==> src/rtl/game_timer_ctrl.sv <==
// Cat-and-dog game sequencer: difficulty, BCD countdown, win/lose state, display scan select.
// Optional pause support is compiled in with TIMER_PAUSE_EN.
module game_timer_ctrl #(
    parameter int TICK_DIV = 100_000_000,
    parameter int SCAN_DIV = 50_000
) (
    input  logic       clk,
    input  logic       rst,
    input  logic       sw6,
    input  logic       sw5,
    input  logic       btn_diff,
    input  logic       btn_start,
    input  logic       btn_pause,
    input  logic       win,
    output logic       count_2,
    output logic [1:0] gameDifficulty,
    output logic [1:0] gameState,
    output logic [3:0] ones,
    output logic [3:0] tens
);

    localparam int TW = (TICK_DIV > 1) ? $clog2(TICK_DIV) : 1;
    localparam int SW = (SCAN_DIV > 1) ? $clog2(SCAN_DIV) : 1;
    localparam logic [TW-1:0] TICK_LAST = TW'(TICK_DIV - 1);
    localparam logic [SW-1:0] SCAN_LAST = SW'(SCAN_DIV - 1);

    typedef enum logic [1:0] {
        ST_LOSE = 2'd0,
        ST_WIN  = 2'd1,
        ST_PLAY = 2'd2,
        ST_IDLE = 2'd3
    } state_e;

    state_e        state_q, state_d;
    logic [1:0]    diff_q, diff_d;
    logic [1:0]    diff_inc;
    logic [3:0]    tens_q, tens_d;
    logic [3:0]    ones_q, ones_d;
    logic          count_2_q, count_2_d;
    logic [TW-1:0] tick_cnt_q, tick_cnt_d;
    logic [SW-1:0] scan_cnt_q, scan_cnt_d;
    logic          run;
    logic          tick;

    function automatic logic [7:0] preset(input logic [1:0] d);
        case (d)
            2'd0:    preset = 8'h15;
            2'd1:    preset = 8'h13;
            2'd2:    preset = 8'h09;
            default: preset = 8'h07;
        endcase
    endfunction

`ifdef TIMER_PAUSE_EN
    logic paused_q, paused_d;
    assign run = (state_q == ST_PLAY) && !paused_q;
`else
    logic unused_pause;
    assign unused_pause = btn_pause;
    assign run = (state_q == ST_PLAY);
`endif

    assign tick     = run && (tick_cnt_q == TICK_LAST);
    assign diff_inc = diff_q + 2'd1;

    always_comb begin
        scan_cnt_d = scan_cnt_q + 1'b1;
        count_2_d  = count_2_q;
        if (scan_cnt_q == SCAN_LAST) begin
            scan_cnt_d = '0;
            count_2_d  = !count_2_q;
        end
    end

    always_comb begin
        state_d    = state_q;
        diff_d     = diff_q;
        tens_d     = tens_q;
        ones_d     = ones_q;
        tick_cnt_d = tick_cnt_q;
        if (run) begin
            tick_cnt_d = tick ? '0 : tick_cnt_q + 1'b1;
        end
        unique case (state_q)
            ST_IDLE: begin
                if (sw5 && btn_diff) begin
                    diff_d           = diff_inc;
                    {tens_d, ones_d} = preset(diff_inc);
                end else if (!sw6) begin
                    {tens_d, ones_d} = preset(diff_q);
                end else if (!sw5 && btn_start) begin
                    {tens_d, ones_d} = preset(diff_q);
                    state_d          = ST_PLAY;
                end
            end
            ST_PLAY: begin
                if (!sw6) begin
                    state_d          = ST_IDLE;
                    {tens_d, ones_d} = preset(diff_q);
                end else if (win) begin
                    state_d = ST_WIN;
                end else if (tick) begin
                    // 01 (or a stray 00) ends the game without underflow
                    if ({tens_q, ones_q} <= 8'h01) begin
                        {tens_d, ones_d} = 8'h00;
                        state_d          = ST_LOSE;
                    end else if (ones_q == 4'd0) begin
                        ones_d = 4'd9;
                        tens_d = tens_q - 4'd1;
                    end else begin
                        ones_d = ones_q - 4'd1;
                    end
                end
            end
            ST_WIN, ST_LOSE: begin
                if (!sw6 || btn_start) begin
                    state_d          = ST_IDLE;
                    {tens_d, ones_d} = preset(diff_q);
                end
            end
        endcase
        if (state_d != ST_PLAY) begin
            tick_cnt_d = '0;
        end
    end

`ifdef TIMER_PAUSE_EN
    always_comb begin
        paused_d = paused_q;
        if (state_q == ST_PLAY && btn_pause) begin
            paused_d = !paused_q;
        end
        if (state_d != ST_PLAY) begin
            paused_d = 1'b0;
        end
    end
`endif

    always_ff @(posedge clk) begin
        if (rst) begin
            state_q    <= ST_IDLE;
            diff_q     <= 2'd0;
            tens_q     <= 4'd1;
            ones_q     <= 4'd5;
            count_2_q  <= 1'b0;
            tick_cnt_q <= '0;
            scan_cnt_q <= '0;
`ifdef TIMER_PAUSE_EN
            paused_q   <= 1'b0;
`endif
        end else begin
            state_q    <= state_d;
            diff_q     <= diff_d;
            tens_q     <= tens_d;
            ones_q     <= ones_d;
            count_2_q  <= count_2_d;
            tick_cnt_q <= tick_cnt_d;
            scan_cnt_q <= scan_cnt_d;
`ifdef TIMER_PAUSE_EN
            paused_q   <= paused_d;
`endif
        end
    end

    assign count_2        = count_2_q;
    assign gameDifficulty = diff_q;
    assign gameState      = state_q;
    assign tens           = tens_q;
    assign ones           = ones_q;

endmodule

==> config.mk <==
export PLATFORM = ihp-sg13g2
export DESIGN_NAME = game_timer_ctrl
export DESIGN_NICKNAME = d
export VERILOG_FILES = /design/src/rtl/game_timer_ctrl.sv
export SDC_FILE = /design/constraint.sdc
export NUM_CORES = 1
export LEC_CHECK = 0
export BUFFER_PORTS_ARGS = -buffer_cell sg13g2_buf_1
export CAP_MARGIN = 15
export CORE_ASPECT_RATIO = 1.75
export CORE_UTILIZATION = 60
export CTS_CLUSTER_SIZE = 6
export DETAILED_ROUTE_END_ITERATION = 8
export PLACE_DENSITY = 0.85
export SLEW_MARGIN = 10
export SYNTH_ARGS = -nofsm -noshare
export SYNTH_HDL_FRONTEND = slang
export SYNTH_SLANG_ARGS = --single-unit
==> constraint.sdc <==
create_clock -name clk -period 1.62 [get_ports clk]
set_input_delay 0.162 -clock clk [delete_from_list [all_inputs] [get_ports clk]]
set_output_delay 0.162 -clock clk [all_outputs]
set_load 0.005 [all_outputs]
== Yosys cells after proc, flatten, opt, wreduce, memory -nomap -nowiden ==
Index checks and enable logic that the tools add are counted.
Word-level totals
  bits in registers: 56
  input bits: 8
  output and inout port bits: 13
  logic and storage cells: 77
Cells by class
  $add $sub $neg: 5
  $lt $le $gt $ge: 1
  equality and inequality tests: 15
  mux-type cells: 32
  reduce and logical (&&, ||, !) cells: 17
Operator list (count)
  4-bit two-way mux: 18
  5-bit one-hot mux with 3 select lines: 2
  27-bit by 1-bit adder with 27-bit output, second input constant: 1
  27-bit equality test, second input constant: 1
  27-bit two-way mux: 1
  4-bit one-hot mux with 3 select lines: 2
  16-bit by 1-bit adder with 16-bit output, second input constant: 1
  16-bit equality test, second input constant: 1
  2-bit two-way mux: 8
  2-bit equality test, second input constant: 4
  8-bit by 1-bit less-or-equal comparator with 1-bit output, second input constant: 1
  4-bit by 1-bit subtractor with 4-bit output, second input constant: 2
  2-bit by 1-bit equality test with 1-bit output, second input constant: 3
  2-bit logical NOT: 3
  2-bit one-hot mux with 3 select lines: 1
  2-bit OR reduction: 3
  5-bit AND reduction: 1
  4-bit logical NOT: 1
  2-bit != test, second input constant: 2
  4-bit by 2-bit != test with 1-bit output, second input constant: 1
  4-bit != test, second input constant: 1
  4-bit AND reduction: 1
  1-bit logical AND: 3
  1-bit logical NOT: 3
  other kinds (5): 5

== Depth between registers and ports, before layout ==
Gate-level depths: netlist of the first run.
  depth in word-level cells: 8
  depth in mapped cells: 8
  mapped depth without buffers: 6

== Worst setup path after synthesis of the first run ==
No wires, ideal clock.
  path kind: register -> register
  start point: register tick_cnt_q[4]
  end point: register tick_cnt_q[26]
  setup time: 0.123 ns
  arrival: 1.158 ns
  data required time: 1.497 ns
  slack: 0.339 ns
  cell stages (with the launch flop): 7
  buffers on the path: 0
  period minus slack after synthesis: 1.281 ns
  cells stage by stage: dfrbpq_1 -> nand4_1 -> or2_2 -> nor4_2 -> nand4_1 -> or2_1 -> a21oi_2
On the way
  longest elaborated chain between the ends: 8
  elaborated cells on any way between the ends: 10
  those cells by class: add/sub (1); eq/ne (2); mux (5); reduce/logical (2)
Ends and longest elaborated chain
  start, declared: RTL line 40  | logic [TW-1:0] tick_cnt_q, tick_cnt_d;
  start signal, assigned: RTL line 157  | tick_cnt_q <= tick_cnt_d;
  27-bit equality test: RTL line 63  | assign tick = run && (tick_cnt_q == TICK_LAST);
  1-bit logical AND: RTL line 63
  2-bit two-way mux: RTL line 102  | end else if (tick) begin
  2-bit two-way mux: RTL line 100  | end else if (win) begin
  2-bit two-way mux: RTL line 97  | if (!sw6) begin
  2-bit one-hot mux with 3 select lines: RTL line 84  | unique case (state_q)
  2-bit != test: RTL line 122  | if (state_d != ST_PLAY) begin
  2-bit OR reduction (no line)
Several ways; a longest one is shown, not always the timed one.
A chain may end at the register's enable or synchronous reset.

== Worst setup path after layout of the first run ==
  start point: register tick_cnt_q[14]
  end point: register tick_cnt_q[26]
The elaborated chain is that of the path after synthesis.

==> results of run 1 <==
## worst min-delay path, delay by kind of cell
| kind | cells | cell delay, ps |
|---|---|---|
| compound gates | 2 | 160 |
| buf+inv | 1 | 70 |
## synth_stat cells
library cell and instances:
or3_1 2, mux2_1 1, inv_1 9, buf_4 1, nor2_1 55, nand3_1 17
nor3_1 15, buf_1 5, a221oi_1 1, a21o_1 4, and2_1 4, nor2b_1 3
nand4_1 16, nand3b_1 5, and3_1 2, or2_2 2, nor4_1 4, and4_1 4
nor3_2 1, nand2_2 1, nor4_2 2, or2_1 5, or4_1 3, xnor2_1 14
a21oi_2 1, a21oi_1 19, nand2b_1 7, nand2_1 21, tiehi 1, o21ai_1 13
dfrbpq_1 56, nor2b_2 1, buf_2 2, xor2_1 29
## placed cells by master, fill, tap and decap left out, types with 3 or more instances in the layout
master    instances
nor2b_1           3
buf_2             3
a21o_1            4
nand2_1          21
nand3_1          17
and2_1            4
nor3_1           15
or2_1             5
dfrbpq_1         56
a21oi_1          19
nor2_1           55
buf_1            27
nor4_1            4
o21ai_1          13
nand2b_1          6
xnor2_1          14
buf_4             9
or4_1             3
tiehi            56
xor2_1           29
nand3b_1          5
nand4_1          16
inv_1             9
and4_1            4
## layer usage
layer	GRT usage	up-vias	routed length (µm)
Metal1	-	1284	-
Metal2	0.2034	1022	4828
Metal3	0.08824	86	2804
Metal4	0.001876	0	458
Metal5	0	-	0
## registers in the layout, indices dropped and copies added, names as in the netlist
name,flops
count_2,1
tens,4
gameState,2
ones,4
scan_cnt_q,16
tick_cnt_q,27
gameDifficulty,2
## final cells by class
type                       count  area (µm²)
tie                           56       406.4
fill                         410        2527
timing repair buffer          30       223.2
sequential                    56        2743
multi-input combinational    252        2571
clock buffer                   9       130.6
inverter                       9       48.99
## cell families after synthesis
group           after synthesis  synth area share
mux                           1          0.003339
other cells                   1          0.001336
simple gates                170            0.2858
compound gates               38           0.06811
flops                        56            0.5048
xor+xnor                     43            0.1149
buf+inv                      17           0.02170
## metrics by stage
stage | setup WS, ps | area (µm²) | hold WS, ps | util
2_1_floorplan | 338.5 | 5833 | 264.6 | -
3_3_place_gp | 155.7 | 5988 | 277.1 | 0.6921
3_5_place_dp | 129.6 | 5988 | 281.1 | 0.6921
4_1_cts | 109.8 | 6118 | 169.5 | 0.7072
5_1_grt | -1.256 | 6124 | 183.1 | 0.7078
6_report | 142.1 | 6124 | 190.4 | 0.7078
## final timing paths
check / to / slack [ps] / cells after the start
max reg2reg: tick_cnt_q[26]$_SDFFE_PP0P_ / 140 / 6
min reg2reg: tick_cnt_q[7]$_SDFFE_PP0P_ / 290 / 2
max: tick_cnt_q[26]$_SDFFE_PP0P_ / 140 / 6
min: gameState[1]$_SDFF_PP1_ / 190 / 3
## power groups by stage
stage	clock, µW	combinational [µW]	sequential (µW)
global placement	0	99.0	1910
detailed placement	0	101	1910
finish	480	104	1880
global route	537	119	1880
floorplan	0	75.0	1910
CTS	497	101	1880
## what timing repair did
action                     4_1_cts  5_1_grt
setup endpoints to repair        0        6
resized for setup                0        1
hold buffers                     0        0
==> key figures, run 1 <==
Outcome
  – Status: completed

Clocking
  – CTS Sinks: 56
  – Skew-Pair Late Insertion Delay: 230 ps
  – Clk buf depth: 2
  – Clock-pin slew on the worst setup and hold paths: 50 ps
  – Root Driver: buf_4
  – CTS tree: done
  – Setup Buffers After CTS: 0
  – Num CTS Buffers: 9
  – CTS H-tree depth: 3

Timing
  – Setup Skew: 8.952 ps
  – Final min period: 1478 ps
  – Fin. max-slew vios: 0
  – Max frequency: 676.6 MHz
  – RSZ-0062 raised after global routing: yes
  – Final setup vio count: 0
  – Post-route setup TNS: 0 ps
  – Max-fanout violation count: 0
  – Worst Tran Pin Value: 338.6 ps
  – Tcrit/Tclk final: 0.9123
  – Slew margin rel.: 0.8649
  – Final Hold Fails: 0

Power and ir drop
  – Switching Fraction: 0.1436
  – P_leak: 0.1793 µW
  – Power share of the combinational group: 0.042
  – Psw: 354.2 µW
  – Clk pwr share: 0.195
  – Worst vdd rail ir drop: 0.003798 V
  – Internal Power: 2112 µW
  – Total power: 2466 µW
  – Power Dens Cells: 402.7 mW/mm²
  – Flop pwr share: 0.763

Routing
  – Post-route ant nets: 0
  – 1st-iter DRT viols: 143
  – Drt first pass iters: 5
  – Vias per Instance: 5.806
  – Drt wl/cell: 19.64 µm
  – Vias: 2,392
  – Wirelength, routed: 8091 µm
  – DR DRC count: 0

Critical path
  – CP max-delay cell: nor4_2
  – CP bufs+invs: 0
  – Slowest cell delay on critical path: 340 ps
  – Crit path kind: flip-flop to flip-flop
  – WP data arrival: 1590 ps
  – Crit. End Element: flip-flop
  – CP startpoint: tick_cnt_q[14]$_SDFFE_PP0P_
  – CP Cell Sequence: and4_1, nand4_1, nor4_2, nand4_1, or2_1, a21oi_2
  – CP Launch Type: flip-flop
  – Maximum fanout along the worst path: 7
  – Critical Path RT: 1730 ps
  – Cell family with most CP delay: simple AND/OR/NAND/NOR gates
  – Most frequent CP cell: nand4_1
  – Reg2reg start: tick_cnt_q[14]$_SDFFE_PP0P_

Global routing
  – GRT Overall Usage: 0.07061
  – Antenna violations before repair: 0
  – First-pass GRT wire length: 13,630 µm
  – Largest net degree at the start of global routing: 9
  – Grt total ovfl: 0
  – Number of global-route vias before repair: 2,337

Logic synthesis
  – FF+latch count, synth: 56
  – Syn Inst Count: 326
  – Synth cell types: 34
  – Synthesized cell area: 0.005434 mm²
  – Synthesized area per cell: 16.67 µm²
  – Leading area contributor after synthesis: dfrbpq_1
  – Synth warn: 1
  – Largest cells by area after synthesis: dfrbpq_1 (50%), xor2_1 (7.7%), nor2_1 (7.3%)
  – Post-synth top area share: 0.5048
  – Sequential area share after synthesis: 0.5048

Floorplan
  – Starting density of the core: 0.6281
  – Die area: 0.01721 mm²
  – Die Y: 160.9 µm
  – I/O pin cnt: 21
  – Tapcell Cnt: 0
  – Die span in x: 106.9 µm
  – Row count: 32
  – Core area: 0.008651 mm²

Hold path
  – Hold Crit Start: rst
  – Hold Path Class: primary input to flip-flop

Layout
  – Count of nets after finishing: 422
  – Finished Layout Cells: 412
  – Area Growth Syn to Fin: 12.69%
  – Layout cell share with drive strength beyond 1: 0.05097
  – Antenna Cells: 0

Placement
  – Placed instance count: 403
  – Placer Congestion: 0.4355
  – PortBufs: 19
  – Hpwl dp: 6273 µm

Job
  – Max cap viols: 0
No activity file was read; power rests on OpenSTA's default activity.
==> inputs of run 2 (changes only) <==
- CORE_MARGIN: unset -> 22
- CORE_UTILIZATION: 60 -> 54
- PLACE_DENSITY: 0.85 -> 0.81
- clock period: 1.62 -> 1.3 ns (I/O delays scaled with it)
==> run 2 against run 1 <==
Against the previous run:
- the run now ends with negative setup slack unresolved
- first-iteration DRC count increased by 17%
- final cell count up 15%
- sequential power up 24%
- clock power up 27%
- clock skew fell by 4.1 ps
- sequential share of layout area fell by 4.3 points
- global-route usage decreased by 0.81 points
- via count up 9.1%
- utilization shrank 0.59 points
- wire length increased by 18%
- critical endpoint unchanged
- largest cell class unchanged
- largest power group unchanged
- highest routed layer unchanged
==> key figures, run 2 (synthesis gave the netlist of run 1 again) <==
Global routing
  – Gr busiest metal: Metal2
  – Grt Metal4 use: 0.001121 (-0.0007546)
  – Grt Metal3 use: 0.06908 (-0.01916)
  – First-pass GRT wire length: 14,820 µm (+8.8%)
  – Metal2 GRT Util: 0.1957 (-0.007636)
  – Grt total ovfl: 0 (unchanged)
  – GRT Overall Usage: 0.06248 (-0.008126)
  – Number of global-route vias before repair: 2,453 (+5.0%)
  – Largest net degree at the start of global routing: 9 (unchanged)
  – Antenna violations before repair: 0 (unchanged)

Timing
  – Minimum hold slack: 164.9 ps (-25.51 ps)
  – Tcrit/Tclk final: 1.111 (+0.1986)
  – Post-route setup TNS: -2204 ps (-2204 ps)
  – Slew margin rel.: 0.8870 (+0.02208)
  – Fin. max-slew vios: 0 (unchanged)
  – Final Hold Fails: 0 (unchanged)
  – Worst Tran Pin Value: 283.3 ps (-55.36 ps)
  – Setup Skew: 4.847 ps (-4.105 ps)
  – Max frequency: 692.4 MHz (+2.3%)
  – Final setup margin: -144.2 ps (-286.3 ps)
  – Final min period: 1444 ps (-33.74 ps)
  – Max-fanout violation count: 0 (unchanged)
  – Final setup vio count: 35 (+35)
  – RSZ-0062 raised after global routing: yes

Floorplan
  – Die span in x: 119.8 µm (+12%)
  – Starting density of the core: 0.5611 (-0.06707)
  – Die area: 0.02117 mm² (+23%)
  – Row count: 34 (+6.3%)
  – Die Y: 176.7 µm (+9.8%)
  – Tapcell Cnt: 0 (unchanged)
  – I/O pin cnt: 21 (unchanged)
  – Core area: 0.009685 mm² (+12%)

Critical path
  – Crit path kind: flip-flop to flip-flop
  – Critical Path RT: 1430 ps (-300 ps)
  – CP bufs+invs: 1 (+1)
  – Maximum fanout along the worst path: 4 (-3)
  – CP max-delay cell: nor4_2
  – CP Launch Type: flip-flop
  – Crit. End Element: flip-flop
  – Slowest cell delay on critical path: 240 ps (-100 ps)
  – CP Cell Sequence: and4_1, nand4_1, nor4_2, buf_1, nand4_1, or2_1, a21oi_2
  – WP data arrival: 1570 ps (-20 ps)
  – Cell family with most CP delay: simple AND/OR/NAND/NOR gates
  – Most frequent CP cell: nand4_1

Routing
  – Drt wl/cell: 20.20 µm (+2.9%)
  – DR DRC count: 0 (unchanged)
  – Post-route ant nets: 0 (unchanged)
  – Vias per Instance: 5.506 (-5.2%)
  – Vias: 2,610 (+9.1%)
  – Wirelength, routed: 9574 µm (+18%)
  – 1st-iter DRT viols: 168 (+17%)
  – Drt first pass iters: 4 (-1)

Clocking
  – Cts hold-fix bufs: 0 (unchanged)
  – CTS H-tree depth: 3 (unchanged)
  – Clk buf depth: 2 (unchanged)
  – CTS Sinks: 56 (unchanged)
  – Root Driver: buf_4
  – Num CTS Buffers: 9 (unchanged)
  – Clock-pin slew on the worst setup and hold paths: 50 ps (about the same)
  – CTS tree: done
  – Skew-Pair Late Insertion Delay: 240 ps (about the same)

Layout
  – Finished Layout Cells: 474 (+15%)
  – Count of nets after finishing: 484 (+15%)
  – Area of the multi-input gates: 0.002691 mm² (+4.7%)
  – Top Registers: tick_cnt_q x27, scan_cnt_q x16
  – Number of flip-flops in the largest register: 27 (unchanged)
  – Final Core Density: 0.7019 (-0.005896)
  – Register area: 0.002756 mm² (+0.46%)
  – Layout cell share with drive strength beyond 1: 0.1414 (+0.09038)
  – Leading cell type in the layout, fill and taps excluded: buf_1
  – Largest Register: tick_cnt_q
  – Commonest non-fill, non-tap cells in the layout: buf_1 (78), tiehi (56), dfrbpq_1 (49)
  – Antenna Cells: 0 (unchanged)
  – Area Growth Syn to Fin: 25.11%
  – Fillers: 471 (+15%)

Power and ir drop
  – P_leak: 0.2087 µW (+16%)
  – Total power: 3107 µW (+26%)
  – Worst vdd rail ir drop: 0.004128 V (+8.7%)
  – Power Dens Cells: 456.9 mW/mm² (+13%)

Outcome
  – Failing checks: negative setup slack
  – Status: finished, violations left

Placement
  – Hpwl dp: 6973 µm (+11%)
  – Placed instance count: 445 (+10%)
  – PortBufs: 19 (unchanged)
  – Placer Congestion: 0.4615 (+6.0%)

Hold path
  – Hold Path Class: primary input to flip-flop

Job
  – Max cap viols: 0 (unchanged)
## run 2: cell types whose count changed in the layout (fill, tap and decap cells not counted), moves of 5 or more
cell	delta
buf_2	+6
buf_8	+5
nor2_1	-19
dfrbpq_1	-7
buf_1	+51
dfrbpq_2	+7
nor2_2	+19
## run 2: power by group
part / total [µW] / switching, µW / internal, µW
clock: 611 / 355 / 255
sequential: 2340 / 15.2 / 2330
combinational: 152 / 91.6 / 60.0
## run 2: repair_timing
item / CTS / global route
setup buffers: 7 / 13
resized for setup: 5 / 43
setup endpoints to repair: 14 / 37
cloned: 0 / 0
pin swaps: 4 / 39
## run 2: worst paths after layout
| check | start | end | slack [ps] | cells after the start |
|---|---|---|---|---|
| hold / removal | rst | tens[3]$_SDFFE_PP0P_ | 160 | 3 |
| hold reg to reg | tick_cnt_q[7]$_SDFFE_PP0P_ | tick_cnt_q[7]$_SDFFE_PP0P_ | 300 | 2 |
| setup reg to reg | tick_cnt_q[13]$_SDFFE_PP0P_ | tick_cnt_q[26]$_SDFFE_PP0P_ | -140 | 7 |
| setup / recovery | tick_cnt_q[13]$_SDFFE_PP0P_ | tick_cnt_q[26]$_SDFFE_PP0P_ | -140 | 7 |
## run 2: per-stage QoR
stage	worst slack, ps	area [µm²]
detailed placement	-112.4	6310
global route	-240.2	6799
CTS	-62.44	6503
floorplan	18.51	5833
finish	-144.2	6799
global placement	-14.51	6310
## run 2: tightest hold or removal path, delay by kind of cell
family / cells / cell delay [ps]
buffers and inverters: 2 / 150
and+or+nand+nor: 1 / 90
## run 2: metal layers
| metal | vias to the layer above | share of wire | wire length, µm |
|---|---|---|---|
| Metal1 | 1412 | - | - |
| Metal2 | 1132 | 0.64 | 6143 |
| Metal3 | 66 | 0.32 | 3045 |
| Metal4 | 0 | 0.040 | 385 |
| Metal5 | - | 0 | 0 |
## run 2: final cells by class
| cell class | instances | area share |
|---|---|---|
| clock buffer | 9 | 0.01922 |
| timing repair buffer | 92 | 0.1126 |
| tie | 56 | 0.05978 |
| sequential | 56 | 0.4054 |
| multi-input combinational | 252 | 0.3958 |
| inverter | 9 | 0.007206 |
==> inputs of run 3 (changes only) <==
--- a/config.mk
+++ b/config.mk
@@ -8,3 +8,3 @@
 export BUFFER_PORTS_ARGS = -buffer_cell sg13g2_buf_1
-export CAP_MARGIN = 15
+export CAP_MARGIN = 20
 export CORE_ASPECT_RATIO = 1.75
==> constraint.sdc (replaced) <==
create_clock -name clk -period 1.2 [get_ports clk]
set_input_delay 0 -clock clk [delete_from_list [all_inputs] [get_ports clk]]
set_output_delay 0 -clock clk [all_outputs]
set_load 0.005 [all_outputs]
==> run 3 against run 2 <==
Against the previous run:
- combinational power up 15%
- utilization up 2.2 points
- critical path type unchanged
- highest routed layer unchanged
- non-clock buffer count rose by 16
- the flow still finishes with violations (negative setup slack)
- worst setup slack hardly changed
- largest power group unchanged
- count of clock-buffer cells in the layout grew 6
==> key figures, run 3 (synthesis gave the netlist of run 1 again) <==
Power and ir drop
  – Power Dens Cells: 491.3 mW/mm² (+7.5%)
  – Worst vdd rail ir drop: 0.005319 V (+29%)
  – Switching Fraction: 0.1498 (+0.001097)
  – Flop pwr share: 0.737 (-0.018)
  – Power share of the combinational group: 0.051 (+0.002)
  – Internal Power: 2927 µW (+11%)
  – P_leak: 0.1985 µW (-4.9%)
  – Psw: 515.6 µW (+12%)
  – Clk pwr share: 0.212 (+0.015)

Layout
  – Number of flip-flops in the largest register: 27 (unchanged)
  – Top Registers: tick_cnt_q x27, scan_cnt_q x16
  – Fillers: 456 (-3.2%)
  – Leading cell type in the layout, fill and taps excluded: buf_1
  – Area of the multi-input gates: 0.002713 mm² (+0.81%)
  – Largest Register: tick_cnt_q
  – Layout cell share with drive strength beyond 1: 0.1512 (+0.009859)
  – Register area: 0.002756 mm² (unchanged)
  – Final Core Density: 0.7235 (+0.02154)
  – Count of nets after finishing: 500 (+3.3%)
  – Commonest non-fill, non-tap cells in the layout: buf_1 (93), tiehi (56), dfrbpq_1 (49)
  – Area Growth Syn to Fin: 28.95%
  – Antenna Cells: 0 (unchanged)

Floorplan
  – Die area: 0.02117 mm² (unchanged)
  – I/O pin cnt: 21 (unchanged)
  – Tapcell Cnt: 0 (unchanged)
  – Starting density of the core: 0.5611 (unchanged)
  – Row count: 34 (unchanged)
  – Core area: 0.009685 mm² (unchanged)
  – Die span in x: 119.8 µm (unchanged)
  – Die Y: 176.7 µm (unchanged)

Global routing
  – Number of global-route vias before repair: 2,546 (+3.8%)
  – Grt total ovfl: 0 (unchanged)
  – First-pass GRT wire length: 15,570 µm (+5.0%)
  – Antenna violations before repair: 0 (unchanged)
  – GRT Overall Usage: 0.06512 (+0.002634)
  – Largest net degree at the start of global routing: 9 (unchanged)

Timing
  – Minimum hold slack: 25.77 ps (-139.1 ps)
  – Setup Skew: 7.256 ps (+2.409 ps)
  – Tcrit/Tclk final: 1.120 (+0.009304)
  – Final setup margin: -144.3 ps (-0.07400 ps)
  – Fin. max-slew vios: 0 (unchanged)
  – Final setup vio count: 36 (+2.9%)
  – RSZ-0062 raised after global routing: yes
  – Final Hold Fails: 0 (unchanged)
  – Worst Tran Pin Value: 214.3 ps (-69.01 ps)
  – Final min period: 1344 ps (-99.93 ps)
  – Slew margin rel.: 0.9145 (+0.02752)
  – Max frequency: 743.9 MHz (+7.4%)
  – Max-fanout violation count: 0 (unchanged)

Routing
  – Post-route ant nets: 0 (unchanged)
  – Drt first pass iters: 4 (unchanged)
  – Vias per Instance: 5.540 (+0.62%)
  – Wirelength, routed: 9819 µm (+2.6%)
  – 1st-iter DRT viols: 134 (-20%)
  – DR DRC count: 0 (unchanged)
  – Vias: 2,748 (+5.3%)
  – Drt wl/cell: 19.80 µm (-2.0%)

Critical path
  – CP Launch Type: flip-flop
  – Most frequent CP cell: buf_1
  – Maximum fanout along the worst path: 7 (+3)
  – Crit path kind: flip-flop to flip-flop
  – CP Cell Sequence: or4_1, nor4_2, buf_1, nand3_1, buf_1, a21oi_2, buf_8, o21ai_1, a21oi_1
  – Crit. End Element: flip-flop
  – WP data arrival: 1460 ps (-110 ps)
  – Slowest cell delay on critical path: 230 ps (about the same)
  – CP max-delay cell: or4_1
  – Critical Path RT: 1320 ps (-110 ps)

Clocking
  – CTS Sinks: 56 (unchanged)
  – Clock-pin slew on the worst setup and hold paths: 60 ps (about the same)
  – Root Driver: buf_4
  – Num CTS Buffers: 9 (unchanged)
  – Skew-Pair Late Insertion Delay: 240 ps (about the same)
  – CTS tree: done
  – Cts hold-fix bufs: 0 (unchanged)
  – CTS H-tree depth: 3 (unchanged)
  – Clk buf depth: 2 (unchanged)

Job
  – Max cap viols: 0 (unchanged)

Hold path
  – Hold Path Class: primary input to flip-flop

Outcome
  – Status: finished, violations left
  – Failing checks: negative setup slack

Placement
  – PortBufs: 19 (unchanged)
  – Placer Congestion: 0.4633 (+0.39%)
  – Hpwl dp: 7224 µm (+3.6%)
-- run 3: power by group through the flow --
stage	logic (µW)	clock network, µW	registers, µW
floorplan	103	0	2570
global placement	155	0	2570
global route	195	813	2540
detailed placement	159	0	2570
CTS	162	754	2540
finish	175	729	2540
-- run 3: metal layers --
layer,wire length (µm),global-route usage,vias up
Metal4,753,0.008744,0
Metal3,3212,0.07079,103
Metal2,5853,0.1980,1196
Metal1,-,-,1449
Metal5,0,0,-
-- run 3: metrics by stage --
step | total power [µW] | setup WS (ps) | instances | TNS, ps | area (µm²)
floorplan | 2676 | -50.15 | 381 | -121.1 | 5875
global placement | 2728 | -70.02 | 467 | -1552 | 6535
detailed placement | 2733 | -134.4 | 467 | -3058 | 6535
CTS | 3452 | -109.3 | 488 | -3010 | 6833
global route | 3544 | -231.5 | 496 | -7385 | 7007
finish | 3443 | -144.3 | 496 | -4092 | 7007
-- run 3: cell type report --
type                    instances  share of cell area
flip-flops and latches         56              0.3933
multi-input cells             252              0.3871
repair buffers                108              0.1297
tie cells                      56             0.05800
clock buffers                  15             0.02486
inverters                       9            0.006991
-- run 3: repair_timing --
item / CTS / global route
resized for setup: 21 / 23
setup endpoints to repair: 36 / 49
hold endpoints to repair: 0 / 0
setup buffers: 6 / 9
pin swaps: 24 / 17
-- run 3: critical path: cells and delay by family, from the launching register on --
kind                   cells  cell delay, ps
buffers and inverters      3             330
AOI/OAI and AO/OA          3             210
and+or+nand+nor            3             510
DFF                        1             190
-- run 3: path summary, 6_finish.rpt --
check,slack [ps],startpoint,cells after the start,endpoint
worst max-delay path,-140,tick_cnt_q[8]$_SDFFE_PP0P_,9,ones[3]$_SDFFE_PP0P_
worst min-delay path,30,rst,3,gameState[1]$_SDFF_PP1_
worst max register to register,-140,tick_cnt_q[8]$_SDFFE_PP0P_,9,ones[3]$_SDFFE_PP0P_
worst min register to register,340,count_2$_SDFFE_PP0P_,2,count_2$_SDFFE_PP0P_
